--- config.mk ---
export PLATFORM = asap7
export DESIGN_NAME = weight_fetch_ctrl
export DESIGN_NICKNAME = d
export VERILOG_FILES = /design/src/rtl/weight_fetch_ctrl.sv
export SDC_FILE = /design/constraint.sdc
export NUM_CORES = 1
export LEC_CHECK = 0
export BUFFER_PORTS_ARGS = -buffer_cell BUFx4_ASAP7_75t_R
export CAP_MARGIN = 20
export CORE_AREA = 1 1 13.7 13.9
export CORNER = BC
export DETAILED_ROUTE_END_ITERATION = 16
export DIE_AREA = 0 0 14.7 14.9
export PLACE_DENSITY_LB_ADDON = 0.3
export SLEW_MARGIN = 20
export SYNTH_ARGS = -nofsm -noshare
export SYNTH_HDL_FRONTEND = slang
export SYNTH_SLANG_ARGS = --single-unit
--- constraint.sdc ---
# times in ps, capacitances in fF
create_clock -name Clock -period 420 [get_ports Clock]
set_input_delay 42 -clock Clock [delete_from_list [all_inputs] [get_ports Clock]]
set_output_delay 42 -clock Clock [all_outputs]
set_load 0.5 [all_outputs]
--- src/rtl/weight_fetch_ctrl.sv ---
// rtl/weight_fetch_ctrl.sv - weight RAM fetch sequencer with trainer write-back arbitration
module weight_fetch_ctrl #(
    parameter int WIDTH    = 10,
    parameter int LANES    = 10,
    parameter int DEPTH    = 60,
    parameter int ADDR_W   = 6,
    parameter int NUM_ROWS = 3
) (
    input  logic                    Clock,
    input  logic                    Reset,
    input  logic                    Start,
    output logic                    Busy,
    output logic                    Done,
    output logic                    RamInit,
    output logic                    RamWE,
    output logic [ADDR_W-1:0]       RamAddr,
    output logic [LANES*WIDTH-1:0]  RamD,
    input  logic [LANES*WIDTH-1:0]  RamQ,
    output logic                    WValid,
    input  logic                    WReady,
    output logic [2:0]              WRow,
    output logic [LANES*WIDTH-1:0]  WData,
    input  logic                    WrReq,
    input  logic [2:0]              WrRow,
    input  logic [LANES*WIDTH-1:0]  WrData,
    output logic                    WrAck,
    output logic                    WrErr
);

    // Rows that actually fit in the RAM; guards against a NUM_ROWS that overruns DEPTH.
    localparam int ROWS = (NUM_ROWS * LANES <= DEPTH) ? NUM_ROWS : (DEPTH / LANES);

    typedef enum logic [2:0] {
        S_INIT,
        S_IDLE,
        S_RD_ISSUE,
        S_RD_VALID,
        S_DONE
    } state_t;

    state_t     state;
    state_t     state_nxt;
    logic [2:0] row;
    logic [2:0] row_nxt;

    logic last_row;
    logic presenting;
    logic handshake;
    logic wr_window;
    logic wr_bad;
    logic wr_hazard;
    logic wr_take;
    logic wr_do;

    function automatic logic [ADDR_W-1:0] row_base(input logic [2:0] r);
        return ADDR_W'(32'(r) * LANES);
    endfunction

    assign last_row   = (32'(row) == ROWS - 1);
    assign presenting = (state == S_RD_VALID);
    assign handshake  = presenting && WReady;

    // A read issue cycle never grants, so a steady write stream cannot starve the fetch.
    assign wr_window = (state == S_IDLE) || (state == S_RD_VALID) || (state == S_DONE);
    assign wr_bad    = (32'(WrRow) >= ROWS);
    assign wr_hazard = presenting && (WrRow == row);
    assign wr_take   = WrReq && wr_window && !wr_hazard;
    assign wr_do     = wr_take && !wr_bad;

    always_ff @(posedge Clock) begin
        if (Reset) begin
            state <= S_INIT;
            row   <= 3'd0;
        end else begin
            state <= state_nxt;
            row   <= row_nxt;
        end
    end

    always_comb begin
        state_nxt = state;
        row_nxt   = row;
        case (state)
            S_INIT: begin
                state_nxt = S_IDLE;
            end
            S_IDLE: begin
                if (Start) begin
                    state_nxt = S_RD_ISSUE;
                    row_nxt   = 3'd0;
                end
            end
            S_RD_ISSUE: begin
                state_nxt = S_RD_VALID;
            end
            S_RD_VALID: begin
                if (handshake) begin
                    if (last_row) begin
                        state_nxt = S_DONE;
                    end else begin
                        state_nxt = S_RD_ISSUE;
                        row_nxt   = row + 3'd1;
                    end
                end
            end
            S_DONE: begin
                state_nxt = S_IDLE;
            end
            default: begin
                state_nxt = S_INIT;
                row_nxt   = 3'd0;
            end
        endcase
    end

    // Every output is forced low while Reset is asserted, regardless of state.
    always_comb begin
        Busy    = 1'b0;
        Done    = 1'b0;
        RamInit = 1'b0;
        RamWE   = 1'b0;
        RamAddr = '0;
        RamD    = '0;
        WValid  = 1'b0;
        WRow    = 3'd0;
        WData   = '0;
        WrAck   = 1'b0;
        WrErr   = 1'b0;
        if (!Reset) begin
            case (state)
                S_INIT: begin
                    RamInit = 1'b1;
                end
                S_IDLE: begin
                    RamAddr = '0;
                end
                S_RD_ISSUE: begin
                    Busy    = 1'b1;
                    RamAddr = row_base(row);
                end
                S_RD_VALID: begin
                    Busy    = 1'b1;
                    RamAddr = row_base(row);
                    WValid  = 1'b1;
                    WRow    = row;
                    WData   = RamQ;
                end
                S_DONE: begin
                    Busy = 1'b1;
                    Done = 1'b1;
                end
                default: begin
                    RamAddr = '0;
                end
            endcase

            // Q holds across a write cycle, so the presented row stays stable under a grant.
            if (wr_take) begin
                WrAck = 1'b1;
                WrErr = wr_bad;
            end
            if (wr_do) begin
                RamWE   = 1'b1;
                RamAddr = row_base(WrRow);
                RamD    = WrData;
            end
        end
    end

endmodule

## Yosys cells after proc, flatten, opt, wreduce, memory -nomap -nowiden

Cells that the tools add are included.

| storage, ports and cells | value |
|---|---|
| register bits | 6 |
| bits of input ports | 208 |
| output and inout bits | 216 |
| logic and storage cells | 63 |

| operators by class | value |
|---|---|
| add/sub/neg operators | 1 |
| $mul | 2 |
| $lt $le $gt $ge | 1 |
| eq/ne operators | 9 |
| muxes and demuxes | 31 |
| bitwise logic cells | 1 |
| reductions and logical operators | 16 |

Operators by type and width:

| cell | number |
|---|---|
| $mux W100 | 4 |
| $mux W3 | 8 |
| $mux W6 | 3 |
| $mux W1 | 14 |
| $pmux W3 S4 | 1 |
| $mul A3 B3 Y5 const B | 2 |
| $eq A3 B2 Y1 const B | 3 |
| $pmux W3 S3 | 1 |
| $reduce_or A3 Y1 | 2 |
| $logic_and A1 B1 Y1 | 5 |
| $ne A2 B2 Y1 const B | 2 |
| $reduce_and A4 Y1 | 1 |
| $reduce_or A2 Y1 | 2 |
| $add A3 B1 Y3 const B | 1 |
| $eq A3 B1 Y1 const B | 1 |
| $eq A3 B3 Y1 | 1 |
| $eq A3 B3 Y1 const B | 1 |
| $ge A3 B2 Y1 const B | 1 |
| $logic_not A3 Y1 | 1 |
| $logic_not A1 Y1 | 2 |
| $logic_or A1 B1 Y1 | 2 |
| $ne A2 B1 Y1 const B | 1 |
| $reduce_and A2 Y1 | 1 |
| $not A1 Y1 | 1 |

## Depth between registers and ports, before layout

Gate-level depths: netlist (run 1).

| logic depth | value |
|---|---|
| depth after elaboration | 8 |
| depth in mapped cells | 7 |
| gate-level depth less buffers | 5 |

## Worst setup path after synthesis (run 1)

Ideal clock, no wire load.

| timing | value |
|---|---|
| path type | register -> output |
| start point | register row[0] |
| end point | output RamD[21] |
| arrival time | 183.4 ps |
| data required time | 378.0 ps |
| slack | 194.6 ps |
| stages on the path, launching flop included | 8 |
| path buffers | 3 |
| cell sequence | DFFHQNx1 -> BUFx4f -> XOR2x1 -> AND5x1 -> AOI221x1 -> BUFx6f -> BUFx4f -> AND3x2 |

| between the ends | value |
|---|---|
| longest elaborated chain between the ends | 7 |

Ends and longest elaborated chain:

| element | RTL line | RTL |
|---|---|---|
| start: declaration | 43 | `logic [2:0] row;` |
| start signal: assignment | 76 | `row <= row_nxt;` |
| $eq A3 B3 Y1 | 66 | `assign wr_hazard = presenting && (WrRow == row);` |
| $logic_and A1 B1 Y1 | 66 |  |
| $logic_not A1 Y1 | 67 | `assign wr_take = WrReq && wr_window && !wr_hazard;` |
| $logic_and A1 B1 Y1 | 67 |  |
| $logic_and A1 B1 Y1 | 68 | `assign wr_do = wr_take && !wr_bad;` |
| $mux W100 | 162 | `if (wr_do) begin` |
| $mux W100 | 129 | `if (!Reset) begin` |
| end: declaration | 17 | `output logic [LANES*WIDTH-1:0] RamD,` |

Every way passes these cells.

## Final worst setup path (run 1)

| timing | value |
|---|---|
| start point | register row[0] |
| end point | output RamAddr[1] |

| between the ends | value |
|---|---|
| longest elaborated chain between the ends | 7 |
| elaborated cells between the ends (all ways) | 9 |
| classes of those cells | mul (1); eq/ne (1); mux (3); reduce/logical (4) |

Ends and longest elaborated chain:

| element | RTL line | RTL |
|---|---|---|
| parallel branches: the longest is 5 deep, another holds $mul A3 B3 Y5 | -- |  |
| $mux W6 (*) | 162 |  |
| $mux W6 (*) | 129 |  |
| end: declaration | 16 | `output logic [ADDR_W-1:0] RamAddr,` |

Mark *: on every way between the ends.

==> out/metrics.sh, run 1 <==
WORST_PATH_CLK_SLEW_PS=8
CTS.ROOT.BUFFER_CELL='BUFx4'
TIMING_MAX_TRANSITION_VIOLATIONS_FINAL=0
VIA_COUNT=4649
TOTAL_SWITCHING_POWER_W=0.00004713
SWITCHING_SHARE=0.2647
SYNTH_TOP_AREA_CELL='AND2x2'
MAX_CAP_VIOL_COUNT=0
ROUTE.ANTENNA.REMAINING_NETS=0
CTS_MAX_PATH_BUFFERS=2
FRACTION_OF_POWER_CONSUMED_BY_SEQUENTIAL_LOGIC=0.133
POWER-PER-CELL-AREA_nW_PER_UM2=2452
POST_DR_VIAS_CELL=5.848
FMAX_MHz=2731
FINALHOLDVIOLCOUNT=0
POST-DP-HPWL_UM=1683
GRT-BUSIEST-LAYER='M3'
CP_DATA_REQUIRED_TIME_PS=378
PLACE_AREA_UM2=72.32
POST_CTS.RESIZED_INSTANCES=0
FLOORPLAN.ROWS=47
FP.DIEAREA_UM2=219.0
POST-CTS-SETUP-BUFFERS=0
SYNTH.FF_LATCH_COUNT=6
FIN_CRIT_PS=366.2
USE_M4=0.09022
WORSTSETUPPATHTYPE='reg -> out'
CTS_HOLD_BUF=0
SETUP-VIOLATIONS-FINAL=0
GRT.M3_USAGE=0.1622
VDD_DROP_MAX_uV=857.3
STATUS='finished clean'
LENGTH_OF_ROUTED_WIRING_ON_M2_UM=514
FLOORPLAN.INITIALDENSITY=0.1841
FLOORPLAN.CORE_AREA_UM2=160.4
SYNTH.AVG_CELL_AREA_UM2=0.09463
PWR-SHARE-CLK=0.139
YOSYS-TOP-CELLS-AREA='AND2x2, AND3x1, AND3x2'
SYNTH_AREA_UM2=29.52
DRT_PRE_ANTENNA_ITERS=4
M4_LENGTH_UM=395
DESIGN.PORTCOUNT=424
FIN_CRIT_SH=0.8720
DRIVE_GT1_FRAC=0.8245
TRITONCTS.NUM_BUFFERS=3
CRITICAL_PATH_ARRIVAL_PS=324
SLEW_HEADROOM=0.4882
FIRST_GLOBAL_VIAS=4630
FINAL.SETUP.TNS_PS=0
DR.FIRST_ITER.DRC_COUNT=176
POST_SYNTH_INST_COUNT=312
CTS_HTREE_LEVELS=1
GRT_OVERFLOW=0
ROUTE.DETAILED.WL_PER_INST_UM=2.353
GROUTE.USAGE.OVERALL=0.09595
P_COMB_FRAC=0.728
HOLD_SLACK_PS=26.02
POWER_LEAKAGE_nW=58.68
HOLDCRITPATHCLASS='in -> reg'
SYNTHESIZED_NETS=520
YS.WARNINGS.COUNT=1
CELL_INTERNAL_POWER_W=0.0001309
GRT_START_MAX_NET_PINS=104
SYNTH-SEQ-AREA-SHARE=0.05926
DIE-HEIGHT_UM=14.90
FIN_SKEW_PS=0.6370
GRT_UTIL_M2=0.1560
FINALINSTANCEAREA_UM2=72.62
FINISH.NET_COUNT=911
TIGHTESTPINTRANSITION_PS=163.8
CLOCK_LATENCY_PS=34
GP_CONGESTION=0.6118
ANTENNADIODECOUNT=0
GRT_SETUP_UNREPAIRED='false'
M3_WIRE_LEN_UM=715
AREA_SHARE_OF_THE_LEADING_CELL_TYPE_IN_THE_SYNTHESIZED_NETLIST=0.3141
WL_UM=1871
TRITONCTS='done'
START_KIND='flip-flop'
AREA_GROWTH_PCT=146.0
ENDPOINT_KIND='output pin'
PORT_BUFFERS=422
GRT_PASS1_WL_UM=2638
CHIPWIDTH_UM=14.70
SYNTHDISTINCTLIBCELLS=27
CRITICAL_PATH.MAX_FANOUT=103
TRITONCTS_NUM_SINKS=6
DRC=0
==> per-stage QoR <==
stage                     total power, W  worst slack, ps    util  instances
final                          0.0001780            53.77  0.4529        795
after global routing           0.0001839            58.45  0.4529        795
after CTS                      0.0001784            95.31  0.4529        795
after detailed placement       0.0001537            132.3  0.4510        792
after global placement         0.0001527            127.2  0.4510        792
after floorplan               0.00006436            194.6       -        312
==> layout by cell type (no fill, tap or decap), types with 2 or more instances in the layout <==
| master | count |
|---|---|
| AND3x1 | 72 |
| NAND2x1 | 4 |
| BUFx4 | 425 |
| OR4x1 | 2 |
| AND2x2 | 106 |
| AND4x1 | 4 |
| AO32x1 | 5 |
| AND3x2 | 32 |
| AO21x1 | 5 |
| DFFHQNx1 | 6 |
| BUFx6f | 3 |
| XOR2x2 | 2 |
| XOR2x1 | 2 |
| OR2x2 | 5 |
| INVx1 | 10 |
| NOR2x1 | 7 |
==> state kept, by name, summed over array words and instances (netlist names) <==
signal  flops
row         3
state       3
==> kinds of logic after synthesis <==
kind of cell,count (synthesis),share of synthesized area
and+or+nand+nor,235,0.7185
xor gates and xnor gates,5,0.02815
other,1,0.001481
DFF,6,0.05926
buffers and inverters,50,0.1343
AOI/OAI and AO/OA,15,0.05827
==> area by class of cell <==
class,count,area [um^2]
sequential,6,1.750
tap,94,2.741
inverter,11,0.4957
multi-input combinational,255,23.78
fill,851,87.73
tie,1,0.04374
clock buffer,3,0.3062
timing repair buffer,425,43.51
==> synth_stat cells <==
cell type / n
BUFx3: 2
DFFHQNx1: 6
AO32x1: 5
TIELOx1: 1
OAI21x1: 1
BUFx6f: 6
OR4x1: 2
AND2x4: 1
AND4x1: 5
XOR2x1: 2
NAND2x1: 4
AOI221x1: 1
NOR2x1: 7
XOR2x2: 2
INVx1: 11
BUFx2: 27
AO221x1: 1
AND3x1: 72
AO21x1: 5
AND3x2: 32
OR2x2: 5
AND2x2: 106
AO22x1: 1
BUFx4f: 4
AND5x1: 1
OA21x2: 1
XNOR2x2: 1
==> critical path: stages, from the launching register on <==
cell and delay [ps]:
DFFHQNx1 60, XOR2x1 22, AND5x1 33, AOI221x1 17
BUFx6f 28, AND2x4 41, AO32x1 23, BUFx4 19
==> metal layers <==
layer  vias to the layer above  share of wire
M2                        2093           0.27
M3                         535           0.38
M1                        1810              -
M6                           2        0.00053
M7                           -              0
M4                         207           0.21
M5                           2           0.13
==> final timing paths <==
check | startpoint | to | slack (ps) | cells after the start
setup / recovery | row[0] | RamAddr[1] | 54 | 7
hold / removal | Reset | state[0] | 26 | 2
setup reg to reg | state[1] | row[1] | 243 | 5
hold reg to reg | state[0] | state[2] | 61 | 2
==> power groups by stage <==
stage               Sequential, W  Clock [W]  Combinational, W
CTS                     0.0000237  0.0000250          0.000130
floorplan               0.0000240          0         0.0000404
global route            0.0000238  0.0000261          0.000134
global placement        0.0000242          0          0.000129
finish                  0.0000237  0.0000248          0.000130
detailed placement      0.0000242          0          0.000129
(Power assumes the default switching activity.)
==> inputs of run 2 (changes only) <==
--- a/config.mk
+++ b/config.mk
@@ -5,12 +5,13 @@
 export SDC_FILE = /design/constraint.sdc
 export NUM_CORES = 1
 export LEC_CHECK = 0
+export ABC_AREA = 1
 export BUFFER_PORTS_ARGS = -buffer_cell BUFx4_ASAP7_75t_R
 export CAP_MARGIN = 20
-export CORE_AREA = 1 1 13.7 13.9
+export CORE_AREA = 1 1 13.4 13.6
 export CORNER = BC
 export DETAILED_ROUTE_END_ITERATION = 16
-export DIE_AREA = 0 0 14.7 14.9
+export DIE_AREA = 0 0 14.4 14.6
 export PLACE_DENSITY_LB_ADDON = 0.3
 export SLEW_MARGIN = 20
 export SYNTH_ARGS = -nofsm -noshare
==> run 2 against run 1 <==
  * Critical endpoint is now RamD[79]
  * Hold slack improved by 3.9 ps
  * Critical path depth is 1 higher
  * First-iteration DRC count rose by 18%
  * Sequential power up 7%
  * Wire length up 7.0%
  * Clock power is 2% higher
  * Cell count grew 4.4%
  * Register-to-register slack got worse by 28 ps
  * Global-route usage grew 1.1 points
  * Critical path type unchanged
  * Sequential share of layout area down 0.14 points
==> out/metrics.sh, run 2 <==
GRT_PASS1_WL_UM=2883  # +9.3%
DP.CELLS=826  # +4.3%
SYNTH_AREA_UM2=35.01  # +19%
CP_DATA_REQUIRED_TIME_PS=378  # about the same
SYNTHDISTINCTLIBCELLS=23  # -15%
HOLDCRITPATHCLASS='in -> reg'
POST_DR_VIAS_CELL=6.752  # +15%
SYNTH.AVG_CELL_AREA_UM2=0.09565  # +1.1%
POWER-PER-CELL-AREA_nW_PER_UM2=2876  # +17%
SYNTH-SEQ-AREA-SHARE=0.04998  # -0.009280
FP.DIEAREA_UM2=210.2  # -4.0%
SYNTH_TOP_AREA_CELL='AND4x1'
VIA_COUNT=5604  # +21%
DESIGN.PORTCOUNT=424  # unchanged
TIGHTESTPINTRANSITION_PS=231.2  # +67.36 ps
REPORT.POWER.TOTAL_W=0.0002217  # +25%
SYNTH.TOP_CELLS.BY_COUNT='AND3x1, AND4x1, BUFx2, INVx1, NOR2x1'
DRIVE_GT1_FRAC=0.6125  # -0.2121
STATUS='finished clean'
POST_SYNTH_INST_COUNT=366  # +17%
AREA_GROWTH_PCT=120.2
SYNTH_ASYNC_SR_FLOP_SHARE=0  # unchanged
FINAL_CELLS=830  # +4.4%
POST-CTS-SETUP-BUFFERS=0  # unchanged
CLOCK_LATENCY_PS=34  # about the same
SLEW_HEADROOM=0.2777  # -0.2105
MOST-COMMON-LAYOUT-CELLS='BUFx4, AND3x1, AND4x1'
WORSTSETUPPATHTYPE='reg -> out'
WL_UM=2002  # +7.0%
CHIPWIDTH_UM=14.40  # -2.0%
POST_CTS.RESIZED_INSTANCES=0  # unchanged
FIN_SKEW_PS=0.7268  # +0.08979 ps
ENDPOINT_KIND='output pin'
FLOORPLAN.CORE_AREA_UM2=153.6  # -4.2%
LAYOUT_COMMONEST_CELL='BUFx4'
SYNTH_ADDER_AREA_SHARE=0  # unchanged
SYNTH_COMPOUND_AREA_FRAC=0.08205  # +0.02378
FIN_CRIT_SH=0.8575  # -0.01448
FINAL.SETUP.TNS_PS=0  # unchanged
SYNTH.FF_LATCH_COUNT=6  # unchanged
HOLD_PATH_STARTPOINT='Reset'
DRT_PRE_ANTENNA_ITERS=4  # unchanged
GRT_START_MAX_NET_PINS=105  # +0.96%
TRITONCTS_NUM_SINKS=6  # unchanged
FIN_CRIT_PS=360.2  # -6.081 ps
LARGEST_REGISTERS_RANKED_BY_FLIP_FLOP_COUNT='row x3, state x3'
MIN_DELAY_PATH_DEPTH=2  # unchanged
WORST_PATH_CLK_SLEW_PS=9  # about the same
DRC=0  # unchanged
SYNTHXORXNORAREAFRAC=0.01833  # -0.009822
CTS.ROOT.BUFFER_CELL='BUFx4'
TRITONCTS='done'
CTS_MAX_PATH_BUFFERS=2  # unchanged
SYNTHFLOPTYPE='DFFHQNx1'
LARGEST_FAMILY_OF_LOGIC_CELLS_BY_SYNTHESIZED_AREA='simple AND/OR/NAND/NOR gates'
POST_SYNTH_AND_OR_NAND_NOR_AREA_FRACTION=0.6785  # -0.04005
HOLDPATHEND='row[1]'
ROUTE.ANTENNA.REMAINING_NETS=0  # unchanged
GP_CONGESTION=0.6058  # -0.98%
DR.FIRST_ITER.DRC_COUNT=208  # +18%
CTS_HOLD_BUF=0  # unchanged
SETUP-VIOLATIONS-FINAL=0  # unchanged
FLOORPLAN.INITIALDENSITY=0.2279  # +0.04381
GRT_SETUP_UNREPAIRED='false'
TRITONCTS.NUM_BUFFERS=3  # unchanged
CRITICAL_PATH.MAX_FANOUT=104  # +0.97%
REGTOREGSETUPSLACK_PS=215  # -28 ps
SYNTHESIZED_NETS=574  # +10%
YS.WARNINGS.COUNT=1  # unchanged
AREA_SHARE_OF_THE_LEADING_CELL_TYPE_IN_THE_SYNTHESIZED_NETLIST=0.2915  # -0.02253
PORT_BUFFERS=422  # unchanged
MAX_CAP_VIOL_COUNT=0  # unchanged
TIMING_MAX_TRANSITION_VIOLATIONS_FINAL=0  # unchanged
YOSYS-TOP-CELLS-AREA='AND4x1, AND3x1, BUFx2'
CTS_HTREE_LEVELS=1  # unchanged
FLOORPLAN.ROWS=46  # -2.1%
POWER_LEAKAGE_nW=57.85  # -1.4%
WORST-R2R-CELL-COUNT=8  # +3
WORST_R2R_STARTPOINT='state[0]'
POST-DP-HPWL_UM=1681  # -0.12%
HOLD_SLACK_PS=29.94  # +3.915 ps
YOSYSMOSTFREQUENTCELL='AND3x1'
GROUTE.USAGE.OVERALL=0.1067  # +0.01078
ROUTE.DETAILED.WL_PER_INST_UM=2.412  # +2.5%
CRITICAL_PATH_ARRIVAL_PS=318  # -6 ps
GRT_OVERFLOW=0  # unchanged
FIRST_GLOBAL_VIAS=5135  # +11%
START_KIND='flip-flop'
ANTENNADIODECOUNT=0  # unchanged
VDD_DROP_MAX_uV=1257  # +47%
FMAX_MHz=2777  # +1.7%
FINISH.NET_COUNT=948  # +4.1%
R2R_END='row[0]'
FINALHOLDVIOLCOUNT=0  # unchanged
DIE-HEIGHT_UM=14.60  # -2.0%
## run 2: cell types whose count changed in the layout (fill, tap and decap cells not counted), sizes merged, moves of 7 or more
| cell | change |
|---|---|
| AND3 | +8 |
| NAND2 | +7 |
| INV | +9 |
| AND2 | -102 |
| OAI21 | +8 |
| NOR2 | +7 |
| AND4 | +95 |
| AOI21 | +9 |
## run 2: per-stage QoR
step	area (um^2)	util	worst slack [ps]
3_3_place_gp	76.46	0.4978	138.5
6_report	77.08	0.5019	59.85
2_1_floorplan	35.01	-	201.9
5_1_grt	77.08	0.5019	73.00
4_1_cts	76.76	0.4998	96.57
3_5_place_dp	76.46	0.4978	135.6
## run 2: cells by family (layout without fill, tap and decap cells)
family                    after synthesis  in the layout
other                                   1              1
DFF                                     6              6
buffers and inverters                  80            452
AOI/OAI and AO/OA                      26             26
and+or+nand+nor                       249            249
xor gates and xnor gates                4              4
## run 2: how the worst max path moves through the flow
stage,startpoint,end,slack [ps],depth (start not counted)
2_1_floorplan,state[2],RamD[40],202,8
3_3_place_gp,Reset,WData[62],139,6
3_5_place_dp,Reset,WData[58],136,6
4_1_cts,state[1],WData[58],97,5
5_1_grt,state[0],RamD[79],73,8
6_report,state[0],RamD[79],60,8
## run 2: critical path, stage by stage (launching register included)
cell and delay (ps):
DFFHQNx1 47, INVx3 21, NAND2x1 22, INVx1 13, OAI21x1 9, AOI21x1 12, BUFx6f 22, AND4x1 46
BUFx4 19
## run 2: layout make-up
cell class                      instances  area, um^2
Multi-Input combinational cell        279       27.28
Sequential cell                         6       1.750
Inverter                               20      0.9331
Tie cell                                1     0.04374
Clock buffer                            3      0.3062
Timing Repair Buffer                  429       44.09
Fill cell                             832       76.50
Tap cell                               92       2.683
## run 2: per-layer routing
metal | part of all wire | routed length [um] | up-vias | track usage
M1 | - | - | 2107 | -
M2 | 0.32 | 632 | 2657 | 0.1994
M3 | 0.41 | 826 | 554 | 0.1895
M4 | 0.15 | 291 | 286 | 0.07179
M5 | 0.13 | 252 | 0 | 0.06858
M6 | 0 | 0 | 0 | 0
M7 | 0 | 0 | - | 0
## run 2: report_power, final
part	switching, W	leakage [nW]	internal, W
Clock	0.00000843	0.228	0.0000170
Combinational	0.0000710	56.6	0.0000999
Sequential	0.00000230	0.976	0.0000230
